[src/rtl/fetch_queue_if.sv]
// Fetch front-end bundle: instruction-memory handshake, redirect/stall
// inputs from downstream, and the head entry presented to the FD latch.
interface fetch_queue_if;
  logic        imem_req;
  logic [15:0] imem_addr;
  logic [15:0] imem_rdata;
  logic        imem_done;
  logic        redirect_valid;
  logic [15:0] redirect_pc;
  logic        dec_stall;
  logic        fd_valid;
  logic [15:0] fd_instr;
  logic [15:0] fd_pc;
  logic [15:0] fd_pc_plus2;
  logic        halted;

  modport master (
    output imem_req,
    output imem_addr,
    input  imem_rdata,
    input  imem_done,
    input  redirect_valid,
    input  redirect_pc,
    input  dec_stall,
    output fd_valid,
    output fd_instr,
    output fd_pc,
    output fd_pc_plus2,
    output halted
  );

  modport slave (
    input  imem_req,
    input  imem_addr,
    output imem_rdata,
    output imem_done,
    output redirect_valid,
    output redirect_pc,
    output dec_stall,
    input  fd_valid,
    input  fd_instr,
    input  fd_pc,
    input  fd_pc_plus2,
    input  halted
  );
endinterface

[src/rtl/fetch_queue.sv]
// Fetch stage front end: one-outstanding imem requester, sequential PC,
// and a small FIFO of {instr, pc} feeding the FD pipeline latch.
module fetch_queue #(
  parameter int          DEPTH     = 2,
  parameter logic [15:0] RESET_PC  = 16'h0000,
  parameter logic [15:0] NOP_INSTR = 16'h0800
) (
  input  logic          clk,
  input  logic          rst_n,
  fetch_queue_if.master bus
);

  localparam int AW = (DEPTH > 1) ? $clog2(DEPTH) : 1;
  localparam int CW = $clog2(DEPTH + 1);
  localparam logic [CW-1:0] FULL = CW'(DEPTH);

  typedef enum logic [1:0] {
    FETCH,
    WAIT,
    HALT
  } state_t;

  typedef struct packed {
    logic [15:0] instr;
    logic [15:0] pc;
  } fq_entry_t;

  state_t        state;
  logic [15:0]   pc;
  logic [15:0]   req_addr;
  logic          req;
  logic          squash;
  logic          halt_q;

  fq_entry_t     mem [DEPTH];
  fq_entry_t     head;
  logic [AW-1:0] wr_ptr;
  logic [AW-1:0] rd_ptr;
  logic [CW-1:0] count;
  logic [CW-1:0] count_ap;

  logic          fd_valid;
  logic          pop;
  logic          push;
  logic          issue;
  logic          is_halt;

  assign head     = mem[rd_ptr];
  assign fd_valid = count != '0;
  assign pop      = fd_valid & ~bus.dec_stall;
  assign count_ap = count - CW'(pop);
  assign is_halt  = bus.imem_rdata[15:11] == 5'b00000;

  assign issue = (state == FETCH)
               & ~bus.redirect_valid
               & (count_ap < FULL);

  assign push = (state == WAIT)
              & bus.imem_done
              & ~squash
              & ~bus.redirect_valid;

  // Request/PC sequencer; a redirect always wins over the normal flow.
  always_ff @(posedge clk or negedge rst_n) begin
    if (!rst_n) begin
      state    <= FETCH;
      pc       <= RESET_PC;
      req_addr <= RESET_PC;
      req      <= 1'b0;
      squash   <= 1'b0;
      halt_q   <= 1'b0;
    end else if (bus.redirect_valid) begin
      pc     <= bus.redirect_pc;
      halt_q <= 1'b0;
      if (state == WAIT && !bus.imem_done) begin
        state  <= WAIT;
        squash <= 1'b1;
      end else begin
        state  <= FETCH;
        req    <= 1'b0;
        squash <= 1'b0;
      end
    end else begin
      unique case (state)
        FETCH: begin
          if (issue) begin
            req      <= 1'b1;
            req_addr <= pc;
            pc       <= pc + 16'd2;
            state    <= WAIT;
          end
        end
        WAIT: begin
          if (bus.imem_done) begin
            req    <= 1'b0;
            squash <= 1'b0;
            if (!squash && is_halt) begin
              state  <= HALT;
              halt_q <= 1'b1;
            end else begin
              state <= FETCH;
            end
          end
        end
        HALT: begin
          req <= 1'b0;
        end
        default: begin
          state <= FETCH;
        end
      endcase
    end
  end

  // Entry FIFO; a redirect flushes it outright.
  always_ff @(posedge clk or negedge rst_n) begin
    if (!rst_n) begin
      wr_ptr <= '0;
      rd_ptr <= '0;
      count  <= '0;
      for (int i = 0; i < DEPTH; i++) begin
        mem[i] <= '0;
      end
    end else if (bus.redirect_valid) begin
      wr_ptr <= '0;
      rd_ptr <= '0;
      count  <= '0;
    end else begin
      if (push) begin
        mem[wr_ptr].instr <= bus.imem_rdata;
        mem[wr_ptr].pc    <= req_addr;
        wr_ptr            <= wr_ptr + AW'(1);
      end
      if (pop) begin
        rd_ptr <= rd_ptr + AW'(1);
      end
      count <= count + CW'(push) - CW'(pop);
    end
  end

  assign bus.imem_req    = req;
  assign bus.imem_addr   = req_addr;
  assign bus.fd_valid    = fd_valid;
  assign bus.fd_instr    = fd_valid ? head.instr : NOP_INSTR;
  assign bus.fd_pc       = head.pc;
  assign bus.fd_pc_plus2 = head.pc + 16'd2;
  assign bus.halted      = halt_q;

endmodule

[src/flat_wrapper.sv]
// flat-port wrapper written by rule: the top's interface ports become plain ports
module fetch_queue_flat 
#(
  parameter int          DEPTH     = 2,
  parameter logic [15:0] RESET_PC  = 16'h0000,
  parameter logic [15:0] NOP_INSTR = 16'h0800
)
  (clk, rst_n, bus_imem_req, bus_imem_addr, bus_imem_rdata, bus_imem_done, bus_redirect_valid, bus_redirect_pc, bus_dec_stall, bus_fd_valid, bus_fd_instr, bus_fd_pc, bus_fd_pc_plus2, bus_halted);
  fetch_queue_if bus_i ();
  input  logic clk;
  input  logic rst_n;
  output wire logic [$bits(bus_i.imem_req)-1:0] bus_imem_req;
  output wire logic [$bits(bus_i.imem_addr)-1:0] bus_imem_addr;
  input wire logic [$bits(bus_i.imem_rdata)-1:0] bus_imem_rdata;
  input wire logic [$bits(bus_i.imem_done)-1:0] bus_imem_done;
  input wire logic [$bits(bus_i.redirect_valid)-1:0] bus_redirect_valid;
  input wire logic [$bits(bus_i.redirect_pc)-1:0] bus_redirect_pc;
  input wire logic [$bits(bus_i.dec_stall)-1:0] bus_dec_stall;
  output wire logic [$bits(bus_i.fd_valid)-1:0] bus_fd_valid;
  output wire logic [$bits(bus_i.fd_instr)-1:0] bus_fd_instr;
  output wire logic [$bits(bus_i.fd_pc)-1:0] bus_fd_pc;
  output wire logic [$bits(bus_i.fd_pc_plus2)-1:0] bus_fd_pc_plus2;
  output wire logic [$bits(bus_i.halted)-1:0] bus_halted;
  assign bus_imem_req = bus_i.imem_req;
  assign bus_imem_addr = bus_i.imem_addr;
  assign bus_i.imem_rdata = bus_imem_rdata;
  assign bus_i.imem_done = bus_imem_done;
  assign bus_i.redirect_valid = bus_redirect_valid;
  assign bus_i.redirect_pc = bus_redirect_pc;
  assign bus_i.dec_stall = bus_dec_stall;
  assign bus_fd_valid = bus_i.fd_valid;
  assign bus_fd_instr = bus_i.fd_instr;
  assign bus_fd_pc = bus_i.fd_pc;
  assign bus_fd_pc_plus2 = bus_i.fd_pc_plus2;
  assign bus_halted = bus_i.halted;
  fetch_queue #(.DEPTH(DEPTH), .RESET_PC(RESET_PC), .NOP_INSTR(NOP_INSTR)) u_core (.clk(clk), .rst_n(rst_n), .bus(bus_i));
endmodule
[config.mk]
export PLATFORM = ihp-sg13g2
export DESIGN_NAME = fetch_queue_flat
export DESIGN_NICKNAME = d
export VERILOG_FILES = /design/src/rtl/fetch_queue_if.sv /design/src/rtl/fetch_queue.sv /design/src/flat_wrapper.sv
export SDC_FILE = /design/constraint.sdc
export NUM_CORES = 1
export LEC_CHECK = 0
export ABC_AREA = 0
export BUFFER_PORTS_ARGS = -buffer_cell sg13g2_buf_2
export CORE_MARGIN = 25
export CORE_UTILIZATION = 40
export CTS_CLUSTER_DIAMETER = 50
export DETAILED_ROUTE_END_ITERATION = 10
export PLACE_DENSITY_LB_ADDON = 0.1
export SYNTH_ARGS = -nofsm -noshare
export SYNTH_HDL_FRONTEND = slang
export SYNTH_SLANG_ARGS = --single-unit
[constraint.sdc]
create_clock -name clk -period 2.2 [get_ports clk]
set_input_delay 0.66 -clock clk [delete_from_list [all_inputs] [get_ports clk]]
set_output_delay 0.66 -clock clk [all_outputs]
set_load 0.01 [all_outputs]
==> results.json, run 1 <==
{
  "drv_fanout": 1,
  "cp-end-kind": "output port",
  "maxSlewHeadroom_pct": 86.73,
  "fin_setup_tns_ns": 0,
  "drt_first_pass_iters": 4,
  "clock_sinks": 105,
  "grt_max_degree": 17,
  "postSynth.topFlopCell": "dfrbpq_1",
  "wirelength_metal2_um": 9420,
  "syn-instance-count": 435,
  "yosys.cell_types.count": 31,
  "timing.max_cap.violations": 0,
  "cts_max_path_buffers": 2,
  "layout.cells.most_common": "buf_2",
  "hpwlAfterDp_um": 14190,
  "via_count_of_the_first_global_routing_pass": 3831,
  "num_vias": 3439,
  "cp_max_fo": 8,
  "number_of_max_slew_violations_in_the_final_report": 0,
  "timing.fmax_mhz": 474.4,
  "grt_overflow": 0,
  "fraction_of_final_layout_cells_with_drive_strength_greater_than_1_pct": 22.96,
  "nNetsFinal": 620,
  "number_of_drc_markers_in_iteration_0": 135,
  "die_area_um2": 41110,
  "ir_drop_v": 0.008371,
  "root_buffer": "buf_8",
  "syn-num-nets": 472,
  "start_util_pct": 40.57,
  "synth-compound-area-share_pct": 4.859,
  "clkSlewWorstSetupHoldPaths_ns": 0.03,
  "layout_min_cycle_time_ns": 2.108,
  "critical_path_data_arrival_time_ns": 1.45,
  "synth_comb_area_leader": "multiplexers",
  "grtUsageTotal_pct": 5.881,
  "insertion_delay_ns": 0.29,
  "finalSetupViolCount": 0,
  "yosysSeqAreaShare_pct": 55.11,
  "floorplan.die.height_um": 202.8,
  "ios": 104,
  "ant_nets": 0,
  "mostFrequentLayoutCells": "109 x buf_2, 104 x dfrbpq_1, 96 x mux2_1",
  "n_fill_cell": 1343,
  "dr_wl_metal3_um": 8193,
  "grt_first_pass_wirelength_um": 27550,
  "failed_checks": "max-fanout violations",
  "cts_tree": "done",
  "core_region_area_um2": 23010,
  "power.static_leakage_nw": 816.3,
  "synthMuxAreaShare_pct": 18.88,
  "inserted_tap_cell_count": 0,
  "synth.largest_area_cell": "dfrbpq_1",
  "die_w_um": 202.8,
  "grt_antenna_before_repair": 0,
  "synth.top_cells.by_area": "dfrbpq_1 55%, mux2_1 19%, nand2_1 3.3%",
  "fin_crit_sh_pct": 95.81,
  "avgSynthCellArea_um2": 21.46,
  "route.top_layer_used": "Metal4",
  "synthesis.area_um2": 9333,
  "core.rowCount": 40,
  "wl_per_cell_um": 30.07,
  "final_hold_viol_count": 0,
  "post-synth-top-area-fraction_pct": 55.11,
  "metal4_length_um": 65,
  "result_of_the_run": "finished, violations left",
  "tightestPinTransition_ns": 0.3327,
  "synth_simple_gate_area_share_pct": 11.29,
  "worst_ep_required_time_ns": 1.54,
  "power_per_cell_area_nw_per_um2": 590.7,
  "htree_num_levels": 4,
  "hold-worst-slack_ns": 0.2933,
  "yosys_warnings": 1,
  "startpoint_type": "flip-flop",
  "drc": 0,
  "post_drt_via_cell_ratio": 5.849,
  "place.port_buffers": 103,
  "detail_route.wirelength_um": 17680,
  "fin_skew_ns": 0.002262,
  "gp_congestion": 0.5189,
  "share_of_the_synthesized_netlist_area_taken_by_xor_and_xnor_gates_pct": 4.199,
  "antenna_cells": 0,
  "numCtsBuffers": 17,
  "syn2layout_area_growth_pct": 18.20,
  "ys_ff_latch": 105,
  "worst-setup-path-type": "reg2out",
  "timing.hold.worst.class": "reg2reg"
}
==> per-stage QoR <==
stage / area [µm²] / instances / setup WS (ns) / util [%] / total power [mW]
6_report: 11030 / 588 / 0.09219 / 47.95 / 6.516
3_5_place_dp: 10170 / 559 / 0.1946 / 44.21 / 4.925
3_3_place_gp: 10170 / 559 / 0.2305 / 44.21 / 4.906
5_1_grt: 11030 / 588 / -0.006711 / 47.95 / 6.830
2_1_floorplan: 9333 / 435 / 0.4673 / - / 4.340
4_1_cts: 11020 / 587 / 0.001322 / 47.88 / 6.596
==> per-layer routing <==
| metal | vias to the layer above | GRT usage [%] |
|---|---|---|
| Metal2 | 1528 | 14.15 |
| Metal4 | 0 | 0 |
| Metal5 | - | 0 |
| Metal1 | 1892 | - |
| Metal3 | 19 | 9.810 |
==> cells by family after synthesis <==
kind of cell	count (synthesis)
AOI/OAI and AO/OA	49
xor gates and xnor gates	27
buffers and inverters	39
DFF	105
muxes	97
and+or+nand+nor	118
==> synth_stat cells, types with 10 or more instances <==
library cell  instances
a21oi_1              23
buf_1                10
buf_8                11
dfrbpq_1            105
mux2_1               96
nand2_1              42
nand2b_1             18
nand3_1              11
nor2_1               10
o21ai_1              22
xnor2_1              11
xor2_1               16
==> sequential cells by signal, summed over array words and instances, names as in the netlist <==
| signal | count |
|---|---|
| u_core.bus.halted | 1 |
| u_core.bus.imem_addr | 16 |
| u_core.bus.imem_req | 1 |
| u_core.count | 2 |
| u_core.mem | 64 |
| u_core.pc | 16 |
| u_core.rd_ptr | 1 |
| u_core.squash | 1 |
| u_core.state | 2 |
| u_core.wr_ptr | 1 |
==> where the power goes <==
part / internal [mW] / switching, mW
Clock: 1.10 / 0.543
Combinational: 0.710 / 0.571
Sequential: 3.35 / 0.249
Total: 5.15 / 1.36
==> worst max-delay path: stages (launching register included) <==
cell and delay, ns:
dfrbpq_2 0.22, buf_8 0.10, nand4_1 0.08, o21ai_1 0.06, buf_2 0.12, and4_2 0.23, nand4_1 0.13, xnor2_1 0.12
buf_2 0.09
==> area by class of cell <==
cell class                 count  area [µm²]  share of cell area (%)
clock inverter                 7       38.10                  0.3454
inverter                       7       38.10                  0.3454
multi-input combinational    291        3663                   33.21
sequential                   105        5146                   46.64
timing repair buffer         161        1397                   12.66
clock buffer                  17       749.3                   6.793
==> path summary, 6_finish.rpt <==
path                            slack [ns]             endpoint              start  cells after the start
min in group asynchronous             0.73        u_core.pc[12]              rst_n                      2
worst max register to register        0.79       u_core.mem[12]    u_core.state[1]                      5
worst max-delay path                  0.09  bus_fd_pc_plus2[15]      u_core.rd_ptr                      8
worst min-delay path                  0.29    u_core.bus.halted  u_core.bus.halted                      2
worst min register to register        0.29    u_core.bus.halted  u_core.bus.halted                      2
max in group asynchronous             1.04       u_core.mem[25]              rst_n                      3
==> repair_timing <==
item / 4_1_cts / 5_1_grt
pin swaps: 2 / 2
resized for setup: 7 / 3
endpoints found under the setup margin: 7 / 8
hold buffers: 0 / 0
setup buffers: 4 / 1
(Power assumes the default switching activity.)
==> run 2: changes to the inputs <==
==> constraint.sdc (replaced) <==
create_clock -name clk -period 2.2 [get_ports clk]
set_input_delay 0.22 -clock clk [delete_from_list [all_inputs] [get_ports clk]]
set_output_delay 0.22 -clock clk [all_outputs]
set_load 0.01 [all_outputs]
==> results.json, run 2 (synthesized netlist as in run 1, its figures left out) <==
{
  "numCtsBuffers": 17,
  "worst_ep_required_time_ns": 1.98,
  "gp_congestion": 0.5210,
  "power_per_cell_area_nw_per_um2": 597.8,
  "fin_setup_tns_ns": 0,
  "grt_overflow": 0,
  "critical_path_data_arrival_time_ns": 1.64,
  "core.rowCount": 40,
  "ir_drop_v": 0.009126,
  "startpoint_type": "flip-flop",
  "fin_skew_ns": 0.008605,
  "number_of_drc_markers_in_iteration_0": 175,
  "dr_wl_metal3_um": 8290,
  "cts.repair_timing.setup_buffer_count": 0,
  "die_area_um2": 41110,
  "mostFrequentLayoutCells": "106 x buf_2, 105 x dfrbpq_1, 96 x mux2_1",
  "floorplan.die.height_um": 202.8,
  "timing.fmax_mhz": 537.7,
  "cp_max_fo": 8,
  "num_vias": 3482,
  "largest-register": "u_core.mem",
  "cts_tree": "done",
  "grt_first_pass_wirelength_um": 26970,
  "grt_antenna_before_repair": 0,
  "root_buffer": "buf_8",
  "ios": 104,
  "cts_max_path_buffers": 2,
  "via_count_of_the_first_global_routing_pass": 3745,
  "layout_min_cycle_time_ns": 1.860,
  "maxSlewHeadroom_pct": 85.95,
  "detail_route.wirelength_um": 17850,
  "insertion_delay_ns": 0.30,
  "timing.max_cap.violations": 0,
  "finalPower_mw": 6.524,
  "clock_sinks": 105,
  "tightestPinTransition_ns": 0.3523,
  "antenna_cells": 0,
  "drt_first_pass_iters": 4,
  "post_cts_resize_count": 0,
  "result_of_the_run": "finished, violations left",
  "grt_max_degree": 17,
  "fin_crit_sh_pct": 84.53,
  "fraction_of_final_layout_cells_with_drive_strength_greater_than_1_pct": 21.84,
  "wirelength_metal2_um": 9480,
  "place.port_buffers": 103,
  "power.static_leakage_nw": 823.3,
  "start_util_pct": 40.57,
  "postCtsHoldBufs": 0,
  "syn2layout_area_growth_pct": 16.91,
  "post_drt_via_cell_ratio": 6.035,
  "finalSetupViolCount": 0,
  "cp-end-kind": "output port",
  "die_w_um": 202.8,
  "wl_per_cell_um": 30.94,
  "number_of_max_slew_violations_in_the_final_report": 0,
  "largest_register_ff_count": 64,
  "nNetsFinal": 609,
  "drv_fanout": 1,
  "layout.cells.most_common": "buf_2",
  "metal4_length_um": 80,
  "failed_checks": "max-fanout violations",
  "ant_nets": 0,
  "hpwlAfterDp_um": 14160,
  "timing.hold.worst.class": "in2reg",
  "drc": 0,
  "grtUsageTotal_pct": 5.862,
  "clkSlewWorstSetupHoldPaths_ns": 0.03,
  "grt_setup_unrepaired": "no",
  "core_region_area_um2": 23010,
  "inserted_tap_cell_count": 0,
  "worst-setup-path-type": "reg2out",
  "final_hold_viol_count": 0,
  "htree_num_levels": 4
}
==> run 2: cell types whose count changed in the layout (fill, tap and decap cells not counted), sizes merged <==
cell	change
buf	-11
==> run 2: final timing paths <==
kind,slack [ns],cells after the start,endpoint,startpoint
hold / removal,0.08,3,u_core.pc[4],bus_redirect_pc[4]
max in group asynchronous,1.42,4,u_core.bus.imem_addr[2],rst_n
min in group asynchronous,0.31,2,u_core.squash,rst_n
setup reg to reg,0.73,5,u_core.mem[12],u_core.state[1]
setup / recovery,0.34,7,bus_fd_pc_plus2[15],u_core.rd_ptr
hold reg to reg,0.29,2,u_core.bus.halted,u_core.bus.halted
==> run 2: report_power, final <==
group | internal (mW) | switching [mW]
sequential | 3.35 | 0.245
combinational | 0.698 | 0.581
clock | 1.10 | 0.555
==> run 2: worst max-delay path, cell delays in order (launching register included) <==
cell	delay, ns
dfrbpq_1	0.20
buf_1	0.18
buf_1	0.26
mux2_1	0.20
and2_1	0.13
nand4_1	0.15
xnor2_1	0.12
buf_2	0.09
==> run 2: cell type report <==
type | count | area, µm²
sequential | 105 | 5144
timing repair buffer | 150 | 1281
clock inverter | 7 | 38.10
fill | 1333 | 12090
multi-input combinational | 291 | 3661
inverter | 7 | 38.10
clock buffer | 17 | 749.3
==> run 2: layer usage <==
metal	GRT usage (%)	share of wire (%)	vias up
Metal1	-	-	1861
Metal2	14.08	53	1604
Metal3	9.801	46	17
Metal4	0	0.45	0
Metal5	0	0	-
==> run 2: stage by stage <==
step	util (%)	setup slack, ns	instance area (µm²)	cells	hold WS, ns
2_1_floorplan	-	0.9073	9333	435	0.2776
3_3_place_gp	44.01	0.6618	10120	553	0.2852
3_5_place_dp	44.01	0.6336	10120	553	0.2815
4_1_cts	47.43	0.3009	10910	577	0.06567
5_1_grt	47.43	0.1621	10910	577	0.06536
6_report	47.43	0.3402	10910	577	0.08453
==> run 3: changes to the inputs <==
==> constraint.sdc (replaced) <==
create_clock -name clk -period 1.9 [get_ports clk]
set_input_delay 0.19 -clock clk [delete_from_list [all_inputs] [get_ports clk]]
set_output_delay 0.19 -clock clk [all_outputs]
set_load 0.01 [all_outputs]
==> results.json, run 3 (synthesized netlist as in run 1, its figures left out) <==
{
  "start_util_pct": 40.57,
  "core.rowCount": 40,
  "tightestPinTransition_ns": 0.3152,
  "critical_path.cell_chain": "buf_4, mux2_2, and2_1, and4_2, nand4_1, xnor2_1, buf_2",
  "place.port_buffers": 103,
  "fin_crit_sh_pct": 90.28,
  "critical_path.n_buffers_inverters": 2,
  "grt_antenna_before_repair": 0,
  "htree_num_levels": 4,
  "hpwlAfterDp_um": 14160,
  "die_area_um2": 41110,
  "worst-setup-path-type": "reg2out",
  "wl_per_cell_um": 30.29,
  "fin_skew_ns": 0.002402,
  "numCtsBuffers": 17,
  "startpoint_type": "flip-flop",
  "cts_tree": "done",
  "critical_path_data_arrival_time_ns": 1.53,
  "grtUsageTotal_pct": 5.850,
  "grt_overflow": 0,
  "p_sw_mw": 1.593,
  "fin_setup_tns_ns": 0,
  "die_w_um": 202.8,
  "setup.worst_path.start": "u_core.rd_ptr",
  "finalSetupViolCount": 0,
  "drt_first_pass_iters": 4,
  "detail_route.wirelength_um": 17690,
  "cpPeakStageDelay_ns": 0.24,
  "timing.hold.worst.class": "in2reg",
  "power.static_leakage_nw": 821.1,
  "largest-register": "u_core.mem",
  "grt_setup_unrepaired": "no",
  "grt_max_degree": 17,
  "cts_max_path_buffers": 2,
  "nNetsFinal": 616,
  "ant_nets": 0,
  "mostFrequentLayoutCells": "110 x buf_2, 104 x dfrbpq_1, 96 x mux2_1",
  "fraction_of_final_layout_cells_with_drive_strength_greater_than_1_pct": 23.12,
  "critical_path.top_delay_family": "simple AND/OR/NAND/NOR gates",
  "seqPwrFrac_pct": 55.0,
  "result_of_the_run": "finished, violations left",
  "post_drt_via_cell_ratio": 5.872,
  "number_of_drc_markers_in_iteration_0": 123,
  "critical_path.slowest_cell": "and4_2",
  "drv_fanout": 1,
  "layout_min_cycle_time_ns": 1.715,
  "postCtsHoldBufs": 0,
  "insertion_delay_ns": 0.30,
  "fin_util_pct": 47.87,
  "layout.cells.most_common": "buf_2",
  "antenna_cells": 0,
  "inserted_tap_cell_count": 0,
  "cp_max_fo": 7,
  "rr_startpoint": "u_core.state[1]",
  "number_of_max_slew_violations_in_the_final_report": 0,
  "failed_checks": "max-fanout violations",
  "proportion_of_power_drawn_by_combinational_gates_pct": 19.7,
  "maxSlewHeadroom_pct": 87.43,
  "ir_drop_v": 0.005995,
  "power_per_cell_area_nw_per_um2": 686.2,
  "syn2layout_area_growth_pct": 18.00,
  "grt_first_pass_wirelength_um": 26740,
  "largest_register_ff_count": 64,
  "core_region_area_um2": 23010,
  "cp-end-kind": "output port",
  "clkSlewWorstSetupHoldPaths_ns": 0.03,
  "hp-start": "bus_redirect_pc[10]",
  "root_buffer": "buf_8",
  "internal-power_mw": 5.964,
  "num_vias": 3429,
  "clkPwrFrac_pct": 25.3,
  "p_sw_share_pct": 21.08,
  "timing.max_cap.violations": 0,
  "via_count_of_the_first_global_routing_pass": 3704,
  "ios": 104,
  "clock_sinks": 105,
  "timing.fmax_mhz": 583.0,
  "worst_ep_required_time_ns": 1.71,
  "floorplan.die.height_um": 202.8,
  "gp_congestion": 0.5097,
  "final_hold_viol_count": 0,
  "n_fill_cell": 1324,
  "drc": 0
}
-- run 3: changes by cell type in the layout (fill, tap and decap cells not counted), sizes merged --
| cell | previous run | this run |
|---|---|---|
| buf | 167 | 174 |
-- run 3: area by class of cell --
class / count / area (µm²) / area share [%]
flip-flops and latches: 105 / 5146 / 46.72
multi-input cells: 291 / 3663 / 33.26
repair buffers: 157 / 1379 / 12.52
clock buffers: 17 / 749.3 / 6.804
clock inverters: 7 / 38.10 / 0.3460
inverters: 7 / 38.10 / 0.3460
-- run 3: power by group through the flow --
stage / registers (mW) / logic (mW) / clock network, mW
finish: 4.16 / 1.49 / 1.91
global route: 4.23 / 1.64 / 2.02
CTS: 4.17 / 1.52 / 1.95
detailed placement: 4.20 / 1.51 / 0
global placement: 4.20 / 1.49 / 0
floorplan: 4.11 / 0.915 / 0
-- run 3: path summary, 6_finish.rpt --
check                                           end  slack (ns)  cells past startpoint
worst max-delay path            bus_fd_pc_plus2[15]        0.18                      7
worst min-delay path                  u_core.pc[10]        0.05                      3
worst max register to register       u_core.mem[27]        0.44                      6
worst min register to register    u_core.bus.halted        0.30                      2
max in group asynchronous            u_core.mem[51]        1.16                      4
min in group asynchronous             u_core.pc[12]        0.17                      1
-- run 3: through the flow --
stage	setup slack [ns]	std cells	hold WS (ns)	cell area (µm²)	total power, mW
CTS	0.00002798	580	0.03129	10970	7.640
finish	0.1846	584	0.05151	11010	7.558
floorplan	0.6373	435	0.2776	9333	5.025
global route	0.03920	584	0.03584	11010	7.887
global placement	0.3584	556	0.2841	10180	5.692
detailed placement	0.3227	556	0.2980	10180	5.705
-- run 3: repair_timing --
action,4_1_cts,5_1_grt
pin swaps,0,1
resized for setup,1,6
endpoints found under the hold margin,0,0
setup buffers,0,4
setup endpoints to repair,2,10
-- run 3: worst min-delay path, cell delays in order --
cell     delay, ns
buf_2         0.06
nand2_1       0.04
o21ai_1       0.04
-- run 3: per-layer routing --
| metal | wire length, µm | track usage [%] | vias up |
|---|---|---|---|
| Metal5 | 0 | 0 | - |
| Metal4 | 84 | 0 | 0 |
| Metal3 | 8277 | 9.793 | 17 |
| Metal2 | 9329 | 14.04 | 1531 |
| Metal1 | - | - | 1881 |
